<file path="src/rtl/serial_tx_sched_pkg.sv">
// serial_tx_sched_pkg
//   Shared definitions for the serial link scheduler and its round-robin
//   arbiter: flit geometry, grant index width and transmit state encoding.
package serial_tx_sched_pkg;

    localparam int PAYLOAD_SIZE = 4;
    localparam int ADDR_SZ      = 4;
    localparam int FLIT_W       = PAYLOAD_SIZE + ADDR_SZ;

    // Wide enough for up to 8 requesters.
    localparam int GRANT_IDX_W  = 3;

    typedef enum logic [1:0] {
        TXS_IDLE = 2'd0,
        TXS_SEND = 2'd1,
        TXS_WAIT = 2'd2
    } txs_state_t;

endpackage

</file>
<file path="src/rtl/serial_tx_sched_rr_arbiter.sv">
// rr_arbiter
//   Round-robin arbiter with a registered priority pointer. The search starts
//   at the pointer and wraps upward. When 'advance' is high and a grant exists,
//   the pointer moves to the index just past the winner.
// Ports:
//   clk       in   clock
//   reset     in   synchronous active-high reset (pointer -> 0)
//   req       in   N_REQ request vector
//   advance   in   the current grant was taken; move the pointer
//   grant     out  one-hot grant (all zero when no request)
//   grant_idx out  binary index of the granted requester
module rr_arbiter
    import serial_tx_sched_pkg::*;
#(
    parameter int N_REQ = 4
) (
    input  logic                   clk,
    input  logic                   reset,
    input  logic [N_REQ-1:0]       req,
    input  logic                   advance,
    output logic [N_REQ-1:0]       grant,
    output logic [GRANT_IDX_W-1:0] grant_idx
);

    logic [GRANT_IDX_W-1:0] ptr;
    logic                   found;
    logic [2*N_REQ-1:0]     req_dbl;

    // Rotate the requests so that bit 0 is the pointer position. The
    // duplicated vector makes the wrap-around free.
    always_comb begin
        grant     = '0;
        grant_idx = '0;
        found     = 1'b0;
        req_dbl   = {req, req} >> ptr;
        for (int k = 0; k < N_REQ; k++) begin
            if (!found && req_dbl[k]) begin
                found     = 1'b1;
                grant_idx = GRANT_IDX_W'((int'(ptr) + k) % N_REQ);
            end
        end
        for (int i = 0; i < N_REQ; i++) begin
            grant[i] = found && (grant_idx == GRANT_IDX_W'(i));
        end
    end

    always_ff @(posedge clk) begin
        if (reset) begin
            ptr <= '0;
        end else if (advance && found) begin
            ptr <= (grant_idx == GRANT_IDX_W'(N_REQ - 1)) ? '0 : grant_idx + 1'b1;
        end
    end

endmodule

</file>
<file path="src/rtl/serial_tx_sched.sv">
// serial_tx_sched
//   Shares one serial link toward a dclk-style serial receiver among N_REQ
//   flit sources. It picks a winner round-robin, captures its flit and sends
//   the frame: a start bit (1), W data bits LSB first, then a guard bit (0).
//   After each frame it waits until the receiver drops channel_busy.
// Ports:
//   clk          in   link clock (the receiver's wclk)
//   reset        in   synchronous active-high reset; aborts a frame at once
//   req          in   N_REQ per-requester flit valid
//   flit_in      in   N_REQ*W flits, requester i at [i*W +: W]
//   ack          out  one-hot one-cycle capture pulse
//   grant_id     out  index of the requester being served
//   channel_busy in   receiver busy; no new frame may start while high
//   serial_out   out  registered serial line
//   tx_busy      out  high whenever not IDLE
module serial_tx_sched
    import serial_tx_sched_pkg::*;
#(
    parameter int N_REQ    = 4,
    parameter int W        = FLIT_W,
    parameter int routerid = -1,
    parameter     port     = "unknown"
) (
    input  logic                   clk,
    input  logic                   reset,
    input  logic [N_REQ-1:0]       req,
    input  logic [N_REQ*W-1:0]     flit_in,
    output logic [N_REQ-1:0]       ack,
    output logic [GRANT_IDX_W-1:0] grant_id,
    input  logic                   channel_busy,
    output logic                   serial_out,
    output logic                   tx_busy
);

    localparam int                CNT_W    = $clog2(W + 2);
    localparam logic [CNT_W-1:0]  CNT_LAST = CNT_W'(W + 1);

    // routerid and port only identify the instance during debug; reject
    // impossible configurations at elaboration.
    if (N_REQ < 2 || N_REQ > 8 || W < 1 || routerid < -1 || $bits(port) == 0) begin : g_param_check
        $error("serial_tx_sched: unsupported parameter set");
    end

    txs_state_t             state, state_nxt;
    logic [CNT_W-1:0]       cnt, cnt_nxt;
    logic [W-1:0]           shift, shift_nxt;
    logic                   serial_nxt;
    logic [GRANT_IDX_W-1:0] grant_id_nxt;

    logic [N_REQ-1:0]       arb_grant;
    logic [GRANT_IDX_W-1:0] arb_idx;
    logic                   start;
    logic [W-1:0]           sel_flit;

    // A frame may only begin from IDLE with a free channel.
    assign start   = (state == TXS_IDLE) && (|req) && !channel_busy;
    assign tx_busy = (state != TXS_IDLE);

    rr_arbiter #(
        .N_REQ (N_REQ)
    ) u_arb (
        .clk       (clk),
        .reset     (reset),
        .req       (req),
        .advance   (start),
        .grant     (arb_grant),
        .grant_idx (arb_idx)
    );

    always_comb begin
        sel_flit = '0;
        for (int i = 0; i < N_REQ; i++) begin
            if (arb_grant[i]) sel_flit = flit_in[i*W +: W];
        end
    end

    always_comb begin
        state_nxt    = state;
        cnt_nxt      = cnt;
        shift_nxt    = shift;
        serial_nxt   = serial_out;
        grant_id_nxt = grant_id;
        ack          = '0;
        case (state)
            TXS_IDLE: begin
                serial_nxt = 1'b0;
                if (start) begin
                    ack          = arb_grant;
                    shift_nxt    = sel_flit;
                    grant_id_nxt = arb_idx;
                    serial_nxt   = 1'b1;
                    cnt_nxt      = CNT_W'(1);
                    state_nxt    = TXS_SEND;
                end
            end
            TXS_SEND: begin
                // channel_busy is deliberately not looked at while sending.
                if (cnt == CNT_LAST) begin
                    serial_nxt = 1'b0;
                    cnt_nxt    = '0;
                    state_nxt  = TXS_WAIT;
                end else begin
                    serial_nxt = shift[0];
                    shift_nxt  = shift >> 1;
                    cnt_nxt    = cnt + 1'b1;
                end
            end
            TXS_WAIT: begin
                serial_nxt = 1'b0;
                if (!channel_busy) state_nxt = TXS_IDLE;
            end
            default: begin
                serial_nxt = 1'b0;
                cnt_nxt    = '0;
                state_nxt  = TXS_IDLE;
            end
        endcase
    end

    always_ff @(posedge clk) begin
        if (reset) begin
            state      <= TXS_IDLE;
            cnt        <= '0;
            shift      <= '0;
            serial_out <= 1'b0;
            grant_id   <= '0;
        end else begin
            state      <= state_nxt;
            cnt        <= cnt_nxt;
            shift      <= shift_nxt;
            serial_out <= serial_nxt;
            grant_id   <= grant_id_nxt;
        end
    end

endmodule

</file>
<file path="config.mk">
export PLATFORM = asap7
export DESIGN_NAME = serial_tx_sched
export DESIGN_NICKNAME = d
export VERILOG_FILES = /design/src/rtl/serial_tx_sched_pkg.sv /design/src/rtl/serial_tx_sched_rr_arbiter.sv /design/src/rtl/serial_tx_sched.sv
export SDC_FILE = /design/constraint.sdc
export NUM_CORES = 1
export LEC_CHECK = 0
export BUFFER_PORTS_ARGS = -buffer_cell BUFx3_ASAP7_75t_R
export CORE_ASPECT_RATIO = 1.25
export CORE_MARGIN = 1.2
export CORE_UTILIZATION = 52
export CORNER = TC
export CTS_CLUSTER_SIZE = 24
export DETAILED_ROUTE_END_ITERATION = 10
export HOLD_SLACK_MARGIN = 2.0
export MAX_ROUTING_LAYER = M5
export PLACE_DENSITY_LB_ADDON = 0.08
export SYNTH_ARGS = -nofsm -noshare
export SYNTH_HDL_FRONTEND = slang
export SYNTH_SLANG_ARGS = --single-unit
</file>
<file path="constraint.sdc">
# times in ps, capacitances in fF
create_clock -name clk -period 330 [get_ports clk]
set_clock_uncertainty 5 [all_clocks]
set_input_delay 16.5 -clock clk [delete_from_list [all_inputs] [get_ports clk]]
set_output_delay 16.5 -clock clk [all_outputs]
set_load 5 [all_outputs]
</file>
-- After elaboration in Yosys (flattened, before gate mapping)
Index checks and enable logic that the tools add are counted.
- equality and inequality tests: 10
- $add $sub $neg: 5
- reduce and logical (&&, ||, !) cells: 26
- mux-type cells: 28
- shift operators: 1
- bitwise gates (word level): 4
- operator list (operator ; number):
    two-way mux 8 bit ; 6
    two-way mux 4 bit ; 4
    one-hot mux 8 bit (2 select lines) ; 1
    two-way mux 3 bit ; 4
    one-hot mux 4 bit (3 select lines) ; 1
    logical AND 1 bit ; 10
    two-way mux 2 bit ; 4
    right shift 8 x 3 -> 4 bit ; 1
    equality test 3 x 2 -> 1 bit, second input constant ; 2
    two-way mux 1 bit ; 6
    != test 2 bit, second input constant ; 3
    one-hot mux 2 bit (3 select lines) ; 1
    AND reduction 3 bit ; 2
    OR reduction 2 bit ; 3
    adder 2 bit, second input constant ; 2
    adder 4 x 1 -> 4 bit, second input constant ; 1
    equality test 4 bit, second input constant ; 1
    logical NOT 1 bit ; 4
    AND reduction 2 bit ; 2
    nonzero test 2 bit ; 2
    OR reduction 4 bit ; 1
    adder 3 x 1 -> 3 bit, second input constant ; 1
    AND 1 bit, first input constant ; 3
    equality test 3 x 1 -> 1 bit, second input constant ; 1
    8 further kinds ; 8
- bits of input ports: 39
- output and inout port bits: 9
- word-level logic and storage cells: 80
- bits in registers: 21

-- Logic depth before layout (Yosys ltp)
Gate-level depths: netlist of the first run.
- word-level depth: 19
- gate-level depth with buffers: 8
- mapped depth without buffers: 6

-- By module
Synthesis of the first run repeated with hierarchy kept, for this count alone.
- cells, all modules: 176
- area, all modules: 20.062 sq um
- by module, submodules not included (module ; sequential area each (sq um) ; instances ; cells each ; area each (sq um)):
    serial_tx_sched ; 5.249 ; 1 ; 145 ; 16.709
    rr_arbiter ; 0.583 ; 1 ; 31 ; 3.353

-- Worst setup path before layout of the first run
Ideal clock, no wire load.
- kind: register -> register
- start point: reg state[1]
- end point: reg shift[7]
- clock period less this slack: 256.1 ps
- setup time: 6.8 ps
- arrival: 244.3 ps
- setup slack: 73.9 ps
- required time: 318.2 ps
- stages on the path, launching flop included: 6
- path buffers: 0
- cell sequence: DFFHQNx1 > NAND2x1 > OR3x2 > AND2x4 > AO222x2 > OA211x2
- word-level cells in the longest chain between the ends: 5
- elaborated cells between the ends (all ways): 9
- those cells by class: 3 x eq/ne; 1 x mux; 5 x reduce/logical
- RTL lines (item ; line ; text):
    from (decl) ; serial_tx_sched.sv:44 ; txs_state_t state, state_nxt;
    from (signal assigned) ; serial_tx_sched.sv:128 ; state <= state_nxt;
    logical NOT 2 bit ; serial_tx_sched.sv:56, serial_tx_sched.sv:84 ;
    logical AND 1 bit (2 in series) ; serial_tx_sched.sv:56 ; assign start = (state == TXS_IDLE) && (|req) && !channel_busy;
    != test 2 x 1 -> 1 bit (no line) ; -- ;
    AND reduction 3 bit (no line) ; -- ;
    to (signal assigned) ; serial_tx_sched.sv:130 ; shift <= shift_nxt;
    to (decl) ; serial_tx_sched.sv:46 ; logic [W-1:0] shift, shift_nxt;
Several ways; a longest one is shown, not always the timed one.
A chain may end at the register's enable or synchronous reset.

-- Worst setup path after layout of the first run
- start point: reg u_arb.ptr[1]
- end point: out ack[0]
- word-level cells in the longest chain between the ends: 15
- elaborated cells between the ends (all ways): 28
- those cells by class: 3 x add/sub; 1 x shift; 10 x mux; 3 x bitwise; 11 x reduce/logical
- RTL lines (item ; line ; text):
    from (decl) ; serial_tx_sched_rr_arbiter.sv:25 ; logic [GRANT_IDX_W-1:0] ptr;
    from (signal assigned) ; serial_tx_sched_rr_arbiter.sv:51 ; ptr <= (grant_idx == GRANT_IDX_W'(N_REQ - 1)) ? '0 : grant_idx + 1'b1;
    right shift 8 x 3 -> 4 bit ; serial_tx_sched_rr_arbiter.sv:35 ; req_dbl = {req, req} >> ptr;
    two-way mux 1 bit ; serial_tx_sched_rr_arbiter.sv:37 ; if (!found && req_dbl[k]) begin
    logical NOT 1 bit ; serial_tx_sched_rr_arbiter.sv:37 ;
    logical AND 1 bit ; serial_tx_sched_rr_arbiter.sv:37 ;
    two-way mux 1 bit ; serial_tx_sched_rr_arbiter.sv:37 ;
    logical NOT 1 bit ; serial_tx_sched_rr_arbiter.sv:37 ;
    logical AND 1 bit ; serial_tx_sched_rr_arbiter.sv:37 ;
    two-way mux 1 bit ; serial_tx_sched_rr_arbiter.sv:37 ;
    logical NOT 1 bit ; serial_tx_sched_rr_arbiter.sv:37 ;
    logical AND 1 bit ; serial_tx_sched_rr_arbiter.sv:37 ;
    two-way mux 3 bit ; serial_tx_sched_rr_arbiter.sv:37 ;
    logical NOT 3 bit ; serial_tx_sched_rr_arbiter.sv:43 ; grant[i] = found && (grant_idx == GRANT_IDX_W'(i));
    logical AND 1 bit * ; serial_tx_sched_rr_arbiter.sv:43 ;
    two-way mux 4 bit * ; serial_tx_sched.sv:87 ; if (start) begin
    two-way mux 4 bit * ; serial_tx_sched.sv:84 ; case (state)
    to (decl) ; serial_tx_sched.sv:28 ; output logic [N_REQ-1:0] ack,
Every way passes the cells marked *; elsewhere a longest branch is shown, timed or not.

==> impl_metrics.tcl, run 1 <==
set metrics [dict create \
    ir_drop_v 0.00505 \
    worst_hold_path_type "input port to flip-flop" \
    p_leak_nw 20.7 \
    place_congestion 0.551 \
    grtUsageTotal_pct 10.2 \
    clk_latency_ps 48 \
    reg2reg_from "u_arb.ptr[0]" \
    slew_headroom_pct 75.7 \
    cts_sinks 19 \
    startpoint "u_arb.ptr[1]" \
    yosys_warnings 1 \
    synthCells 155 \
    post-route-period-util_pct 96.8 \
    min_path_cells 4 \
    hold_start "flit_in[16]" \
    core_area_um2 34.6 \
    synth_compound_area_share_pct 40.8 \
    synth-xor-area-share_pct 1.74 \
    netlist.area_leader.share_pct 28.8 \
    hpwlAfterDp_um 353 \
    die_w_um 7.84 \
    io_pins 48 \
    detail_route.iter0.violations 42 \
    drv_slew 0 \
    viasPerCell 6.60 \
    cp_slowest_cell "DFFHQNx2" \
    hold_violations 0 \
    cp_num_buf_inv 1 \
    synth.distinct_cells 33 \
    cp_top_family "flip-flops" \
    seq_area_frac_synth_pct 28.8 \
    setup_tns_ps 0 \
    start_kind "flip-flop" \
    ant_nets 0 \
    syn_area_per_cell_um2 0.124 \
    die-area_um2 72.1 \
    initial_core_util_pct 55.6 \
    diodes 0 \
    synth_fa_ha_area_share_pct 0 \
    grt_pass1_vias 1636 \
    worstPathMaxFanout 10 \
    io_buffers 46 \
    crit_path_max_incr_delay_ps 88 \
    cp-end-kind "output pin" \
    path_class "flip-flop to output pin" \
    finalSetupViolCount 0 \
    synth_comb_area_leader "compound AO/OA/AOI/OAI gates" \
    wire_per_inst_um 1.80 \
    fmax_ghz 3.13 \
    wl_um 445 \
    synth_seq_cells 19 \
    tightest_slew_ps 77.8 \
    nets 239 \
    first_pass_iters 4 \
    grt_overflow 0 \
    cts_root_buf "BUFx2" \
    grt_max_degree 15 \
    crit_required_ps 309 \
    crit_cells 6 \
    synth-simple-area-share_pct 19.4 \
    power.density_nw_per_um2 9690 \
    drt_drc_violations_left 0 \
    fp.dieH_um 9.20 \
    clkTransAtPathRegs_ps 38 \
    cp.arrival_ps 298 \
    area_delta_synth_final_pct 28.6 \
    drive_above_1_share_pct 47.7 \
    synth_fp_nets 194 \
    cts_tree "built" \
    cp_cell_sequence "AND2x2, AOI21x1, OA222x2, NOR2x1, AND3x1, BUFx3" \
    vias 1631 \
    cts_made_buffers 3 \
    h-tree-depth 1 \
    status "complete, no violations" \
    yosys.area.top_type "DFFHQNx1" \
    synth.cell_area_um2 19.2 \
    rsz0062_at_grt "no" \
    clockBufferDepth 2 \
    rr_worst_depth 5 \
    finalCriticalPeriod_ps 319 \
    fillers 188 \
    cap_violations 0 \
    yosys-top-cells-area "DFFHQNx1 29%, OA211x2 8.5%, AO221x1 5.3%" \
    utilization_pct 71.4 \
    grt_pass1_wl_um 726 \
    num_rows 24 \
]
-- cells in the final DEF, fill, tap and decap left out, drive strengths merged, types with 2 or more instances in the layout --
cell and instances:
OA21 7, DFFHQN 19, OR3 6, AO22 6
OAI21 4, NOR2 7, NAND2 8, AND2 9
AOI211 2, AND3 6, BUF 55, INV 17
OA211 14, AO221 7, AOI22 6, OR4 3
AO21 8, AOI21 6
-- cells in the mapped netlist, drive strengths merged --
master,number
AND2,9
AO22,6
AOI22,6
OAI21,4
OR4,3
AND4,1
OA22,1
OA222,1
AND3,6
XOR2,1
AO32,1
XNOR2,1
OR3,6
NOR2,7
DFFHQN,19
AO222,1
OA21,7
INV,17
AOI21,6
TIELO,1
OA211,14
AO221,7
OR2,1
BUF,11
AO21,8
NAND2,8
AOI211,2
-- kinds of logic (layout without fill, tap and decap cells) --
group / Yosys count / count (layout)
flops: 19 / 19
compound gates: 64 / 64
xor+xnor: 2 / 2
simple gates: 41 / 41
buf+inv: 28 / 72
other cells: 1 / 1
-- power by group --
group	internal, mW	total (mW)	switching, mW
sequential	0.0798	0.0886	0.00881
combinational	0.0450	0.0877	0.0427
clock	0.0394	0.0635	0.0241
total	0.164	0.240	0.0757
-- layout make-up --
type / count / area (um^2) / area share (%)
timing repair buffer: 51 / 4.39 / 17.7
tie: 1 / 0.0437 / 0.177
clock buffer: 4 / 0.656 / 2.65
inverter: 17 / 0.773 / 3.12
tap: 48 / 1.40 / 5.66
multi-input combinational: 107 / 11.9 / 48.2
sequential: 19 / 5.55 / 22.5
-- registers in the layout, summed over array words and instances, names as in the netlist --
signal      count
shift           8
u_arb.ptr       2
state           2
grant_id        2
cnt             4
serial_out      1
-- per-stage QoR --
| step | hold slack [ps] | instance area, um^2 | worst slack, ps | power [mW] | std cells |
|---|---|---|---|---|---|
| finish | 3.25 | 24.7 | 10.6 | 0.240 | 247 |
| global route | 2.06 | 24.7 | 2.42 | 0.247 | 247 |
| CTS | 2.42 | 24.7 | 3.34 | 0.240 | 247 |
| detailed placement | 33.4 | 23.7 | 45.4 | 0.178 | 238 |
| global placement | 32.8 | 23.7 | 52.1 | 0.177 | 238 |
| floorplan | 25.7 | 19.2 | 73.9 | 0.160 | 155 |
-- worst reg2reg max path: cells and delay by family, from the launching register on --
kind | cells | stage delay (ps)
buffers and inverters | 1 | 28
AO/OA/AOI/OAI | 4 | 159
flip-flops | 1 | 89
-- repair_timing --
| item | 4_1_cts | 5_1_grt |
|---|---|---|
| setup endpoints to repair | 0 | 2 |
| hold buffers | 5 | 0 |
| endpoints found under the hold margin | 7 | 0 |
| resized for setup | 0 | 1 |
| setup buffers | 0 | 0 |
-- worst paths after layout --
path	endpoint	slack (ps)
setup / recovery	ack[0]	11
hold / removal	shift[0]	3
setup reg to reg	shift[7]	49
hold reg to reg	cnt[1]	69
-- per-layer routing --
| layer | vias to the layer above | global-route usage (%) | wire length (um) |
|---|---|---|---|
| M1 | 655 | - | - |
| M2 | 841 | 16.3 | 160 |
| M3 | 106 | 14.9 | 211 |
| M4 | 29 | 2.12 | 33 |
| M5 | 0 | 4.97 | 40 |
| M6 | 0 | - | 0 |
| M7 | - | - | 0 |
No activity file was read; power rests on OpenSTA's default activity.
==> run 2, diff against run 1 <==
- CORE_MARGIN: 1.2 -> default
- PLACE_DENSITY_LB_ADDON: 0.08 -> 0.25
==> run 2 against run 1 <==
Utilization is 1.6 points lower. Global-route usage is 0.87 points higher. Design area is 1.2% lower.
==> impl_metrics.tcl, run 2 (same netlist as run 1, synthesis figures left out) <==
set metrics [dict create \
    cp_top_family "flip-flops" \
    largest_reg_flops 8 \
    viasPerCell 6.80 \
    initial_core_util_pct 55.0 \
    clockBufferDepth 2 \
    cp_cell_sequence "AND2x2, AOI21x1, OA222x2, NOR2x1, AND3x1, BUFx3" \
    startpoint "u_arb.ptr[1]" \
    die_w_um 7.44 \
    ir_drop_v 0.00329 \
    num_rows 24 \
    grt_pass1_vias 1652 \
    rsz0062_at_grt "no" \
    wl_um 445 \
    crit_required_ps 309 \
    start_kind "flip-flop" \
    worstPathMaxFanout 10 \
    grtUsageTotal_pct 11.0 \
    cts_root_buf "BUFx2" \
    finalCriticalPeriod_ps 316 \
    drt_drc_violations_left 0 \
    cp_num_buf_inv 1 \
    nets 238 \
    tightest_slew_ps 74.9 \
    cp.arrival_ps 294 \
    io_pins 48 \
    h-tree-depth 1 \
    diodes 0 \
    place_congestion 0.544 \
    cts_sinks 19 \
    detail_route.iter0.violations 55 \
    cp-end-kind "output pin" \
    worst_hold_path_type "input port to flip-flop" \
    p_leak_nw 20.2 \
    drive_above_1_share_pct 47.5 \
    reg2reg_slack_ps 51 \
    crit_path_max_incr_delay_ps 87 \
    drv_slew 0 \
    cap_violations 0 \
    post-route-period-util_pct 95.7 \
    wl_m4_um 22 \
    status "complete, no violations" \
    area_delta_synth_final_pct 27.0 \
    utilization_pct 69.8 \
    finalSetupViolCount 0 \
    r2r_end "shift[7]" \
    clkTransAtPathRegs_ps 36 \
    hold_violations 0 \
    crit_cells 6 \
    slew_headroom_pct 76.6 \
    path_class "flip-flop to output pin" \
    grt_pass1_wl_um 730 \
    clk_latency_ps 47 \
    fp.dieH_um 8.80 \
    reg2reg_from "u_arb.ptr[0]" \
    vias 1673 \
    power.density_nw_per_um2 9030 \
    regMostFlops "shift" \
    cp_slowest_cell "DFFHQNx2" \
    fmax_ghz 3.17 \
    die-area_um2 65.5 \
    core_area_um2 35.0 \
    rr_worst_depth 5 \
    grt_max_degree 15 \
    top_regs "shift x8, cnt x4" \
    layout_common_cells "46 x BUFx3, 18 x DFFHQNx1, 15 x INVx1, 14 x OA211x2" \
    m2_length_um 160 \
    endpoint "ack[2]" \
    cts_tree "built" \
    hpwlAfterDp_um 354 \
    cts_made_buffers 3 \
    io_buffers 46 \
    first_pass_iters 2 \
    wire_per_inst_um 1.81 \
    setup_tns_ps 0 \
    layout.cells.most_common "BUFx3" \
    ant_nets 0 \
    grt_overflow 0 \
    m3WireLength_um 220 \
]
-- run 2: changes by cell type in the layout (fill, tap and decap cells not counted) --
cell and delta:
BUFx10 +1, BUFx24 -1, BUFx2 -1
-- run 2: power breakdown --
group          switching, mW  leakage [nW]  internal, mW
registers            0.00866          4.32        0.0798
clock network         0.0227         0.512        0.0221
logic                 0.0427          15.4        0.0447
-- run 2: cell type report --
class | count | area [um^2]
clock buffer | 4 | 0.423
tap | 48 | 1.40
fill | 205 | 10.6
sequential | 19 | 5.55
timing repair buffer | 50 | 4.32
inverter | 17 | 0.773
multi-input combinational | 107 | 11.9
tie | 1 | 0.0437
-- run 2: how the worst min path moves through the flow --
stage	startpoint	to	slack [ps]	cells after the start
after floorplan	flit_in[8]	shift[0]	26	2
after global placement	reset	cnt[1]	33	2
after detailed placement	reset	cnt[1]	33	2
after CTS	flit_in[8]	shift[0]	3	4
after global routing	flit_in[8]	shift[0]	2	4
final	flit_in[8]	shift[0]	3	4
-- run 2: tightest hold or removal path: cells and delay by family --
| kind | cells | cell delay (ps) |
|---|---|---|
| compound gates | 2 | 26 |
| buf+inv | 2 | 32 |
-- run 2: metrics by stage --
step | instances | power, mW | area (um^2) | hold slack [ps] | setup WS [ps]
finish | 246 | 0.221 | 24.4 | 3.31 | 14.2
CTS | 246 | 0.221 | 24.4 | 3.09 | 6.10
detailed placement | 238 | 0.178 | 23.7 | 33.1 | 44.9
global route | 246 | 0.227 | 24.4 | 2.26 | 5.43
floorplan | 155 | 0.160 | 19.2 | 25.7 | 73.9
global placement | 238 | 0.176 | 23.7 | 33.0 | 53.0
-- run 2: timing repair --
action / CTS / global route
endpoints found under the hold margin: 7 / 0
setup buffers: 0 / 0
endpoints found under the setup margin: 0 / 2
resized for setup: 0 / 1
hold buffers: 4 / 0
-- run 2: layer usage --
layer	vias to the layer above	GRT usage (%)	part of all wire [%]
M7	-	-	0
M6	0	-	0
M5	0	5.34	9.2
M4	49	1.24	4.9
M3	107	17.6	49
M2	864	17.2	36
M1	653	-	-
==> run 3, diff against run 2 <==
- CELL_PAD_IN_SITES_DETAIL_PLACEMENT: default -> 1
- CELL_PAD_IN_SITES_GLOBAL_PLACEMENT: default -> 1
- CORE_UTILIZATION: 52 -> 39
==> run 3 against run 2 <==
Non-clock buffer count up 1. Clock power is essentially flat. Sequential share of layout area down 0.28 points. Highest routed layer unchanged. Fmax shrank 1.2%. Register-to-register slack improved by 2 ps. Sequential cell count did not move. Hold slack better by 2.0 ps. Die area grew 25%. Design area rose by 1.3%. Global-route usage decreased by 1.1 points.
==> impl_metrics.tcl, run 3 (same netlist as run 1, synthesis figures left out) <==
set metrics [dict create \
    start_kind "flip-flop" \
    endpoint "ack[0]" \
    initial_core_util_pct 41.0 \
    drive_above_1_share_pct 47.7 \
    clkTransAtPathRegs_ps 38 \
    crit_cells 6 \
    grt_pass1_wl_um 791 \
    path_class "flip-flop to output pin" \
    layout_common_cells "46 x BUFx3, 18 x DFFHQNx1, 15 x INVx1, 14 x OA211x2" \
    status "complete, no violations" \
    p_leak_nw 20.3 \
    layout.cells.most_common "BUFx3" \
    r2r_end "shift[7]" \
    post-route-period-util_pct 96.8 \
    hold_violations 0 \
    largest_reg_flops 8 \
    crit_required_ps 309 \
    h-tree-depth 1 \
    reg2reg_slack_ps 53 \
    drt_drc_violations_left 0 \
    die_w_um 8.28 \
    first_pass_iters 4 \
    wl_um 484 \
    cts_root_buf "BUFx2" \
    p_sw_share_pct 33.8 \
    grt_overflow 0 \
    cp_slowest_cell "DFFHQNx2" \
    place_congestion 0.513 \
    fmax_ghz 3.13 \
    tightest_slew_ps 76.9 \
    core_area_um2 46.9 \
    regMostFlops "shift" \
    cp_num_buf_inv 1 \
    stdcell_area_um2 24.7 \
    worst_hold_path_type "input port to flip-flop" \
    hold_start "flit_in[4]" \
    grtUsageTotal_pct 9.92 \
    reg2reg_from "u_arb.ptr[0]" \
    cts_tree "built" \
    cp.arrival_ps 298 \
    clockBufferDepth 2 \
    finalPower_mw 0.222 \
    hpwlAfterDp_um 400 \
    clk_latency_ps 48 \
    io_buffers 46 \
    final.setup.worst_slack_ps 10.4 \
    viasPerCell 6.44 \
    vias 1643 \
    wire_per_inst_um 1.90 \
    num_rows 28 \
    ir_drop_v 0.00158 \
    dpl-instance-area_um2 23.9 \
    power.share.combinational_pct 39.8 \
    dpl_worst_slack_ps 43.6 \
    top_regs "shift x8, cnt x4" \
    finalCriticalPeriod_ps 320 \
    ant_nets 0 \
    power.density_nw_per_um2 8970 \
    fp.dieH_um 9.85 \
    setup_tns_ps 0 \
    hold_ws_ps 5.31 \
    clkPwrFrac_pct 20.3 \
    io_pins 48 \
    cap_violations 0 \
    cts_sinks 19 \
    finalSetupViolCount 0 \
    startpoint "u_arb.ptr[1]" \
    cp_cell_sequence "AND2x2, AOI21x1, OA222x2, NOR2x1, AND3x1, BUFx3" \
    slew_headroom_pct 76.0 \
    grt_pass1_vias 1696 \
    diodes 0 \
    rr_worst_depth 5 \
    drv_slew 0 \
    cts_made_buffers 3 \
    area_delta_synth_final_pct 28.6 \
    switchingPower_mw 0.0751 \
    fillers 345 \
    cp_top_family "flip-flops" \
    cp-end-kind "output pin" \
    crit_path_max_incr_delay_ps 90 \
    worstPathMaxFanout 10 \
    p_int_mw 0.147 \
    postCtsSetupRepairBufs 0 \
    power_frac_seq_pct 39.9 \
    die-area_um2 81.6 \
    detail_route.iter0.violations 54 \
    rsz0062_at_grt "no" \
    grt_max_degree 15 \
    nets 239 \
]
[run 3: changes by cell type in the layout (fill, tap and decap cells not counted), sizes merged]
cell / previous run / this run
BUF: 54 / 55
[run 3: per-stage QoR]
stage | utilization [%] | instances
3_5_place_dp | 51.0 | 246
2_1_floorplan | - | 155
3_3_place_gp | 51.0 | 246
4_1_cts | 52.5 | 254
6_report | 52.7 | 255
5_1_grt | 52.7 | 255
[run 3: power by group through the flow]
stage	Sequential, mW	Clock, mW	Combinational (mW)
floorplan	0.0881	0	0.0715
global placement	0.0912	0	0.0862
detailed placement	0.0916	0	0.0873
CTS	0.0885	0.0452	0.0886
global route	0.0892	0.0467	0.0927
finish	0.0886	0.0450	0.0884
[run 3: area by class of cell]
class / count / area, um^2 / share of cell area, %
repair buffers: 51 / 4.39 / 17.7
well taps: 56 / 1.63 / 6.60
clock buffers: 4 / 0.423 / 1.71
multi-input cells: 107 / 11.9 / 48.2
flip-flops and latches: 19 / 5.55 / 22.5
inverters: 17 / 0.773 / 3.12
tie cells: 1 / 0.0437 / 0.177
[run 3: worst min path at each step]
stage | depth (start not counted) | slack, ps | to
global placement | 2 | 34 | cnt[1]
global route | 3 | 5 | shift[3]
floorplan | 2 | 26 | shift[0]
finish | 3 | 5 | shift[4]
detailed placement | 2 | 33 | cnt[1]
CTS | 4 | 3 | shift[0]
[run 3: worst register-to-register path, delay by kind of cell, from the launching register on]
kind            cells  stage delay [ps]
compound gates      4              158
buf+inv             1               30
flops               1               88
[run 3: per-layer routing]
layer	wire length (um)	up-vias	global-route usage (%)
M5	50	0	5.10
M2	165	847	14.8
M6	0	0	-
M3	238	96	15.7
M1	-	656	-
M4	30	44	1.49
M7	0	-	-
[run 3: what timing repair did]
| item | in CTS | in global routing |
|---|---|---|
| endpoints found under the setup margin | 0 | 2 |
| hold buffers | 4 | 1 |
| endpoints found under the hold margin | 7 | 1 |
| gates resized for setup | 0 | 1 |
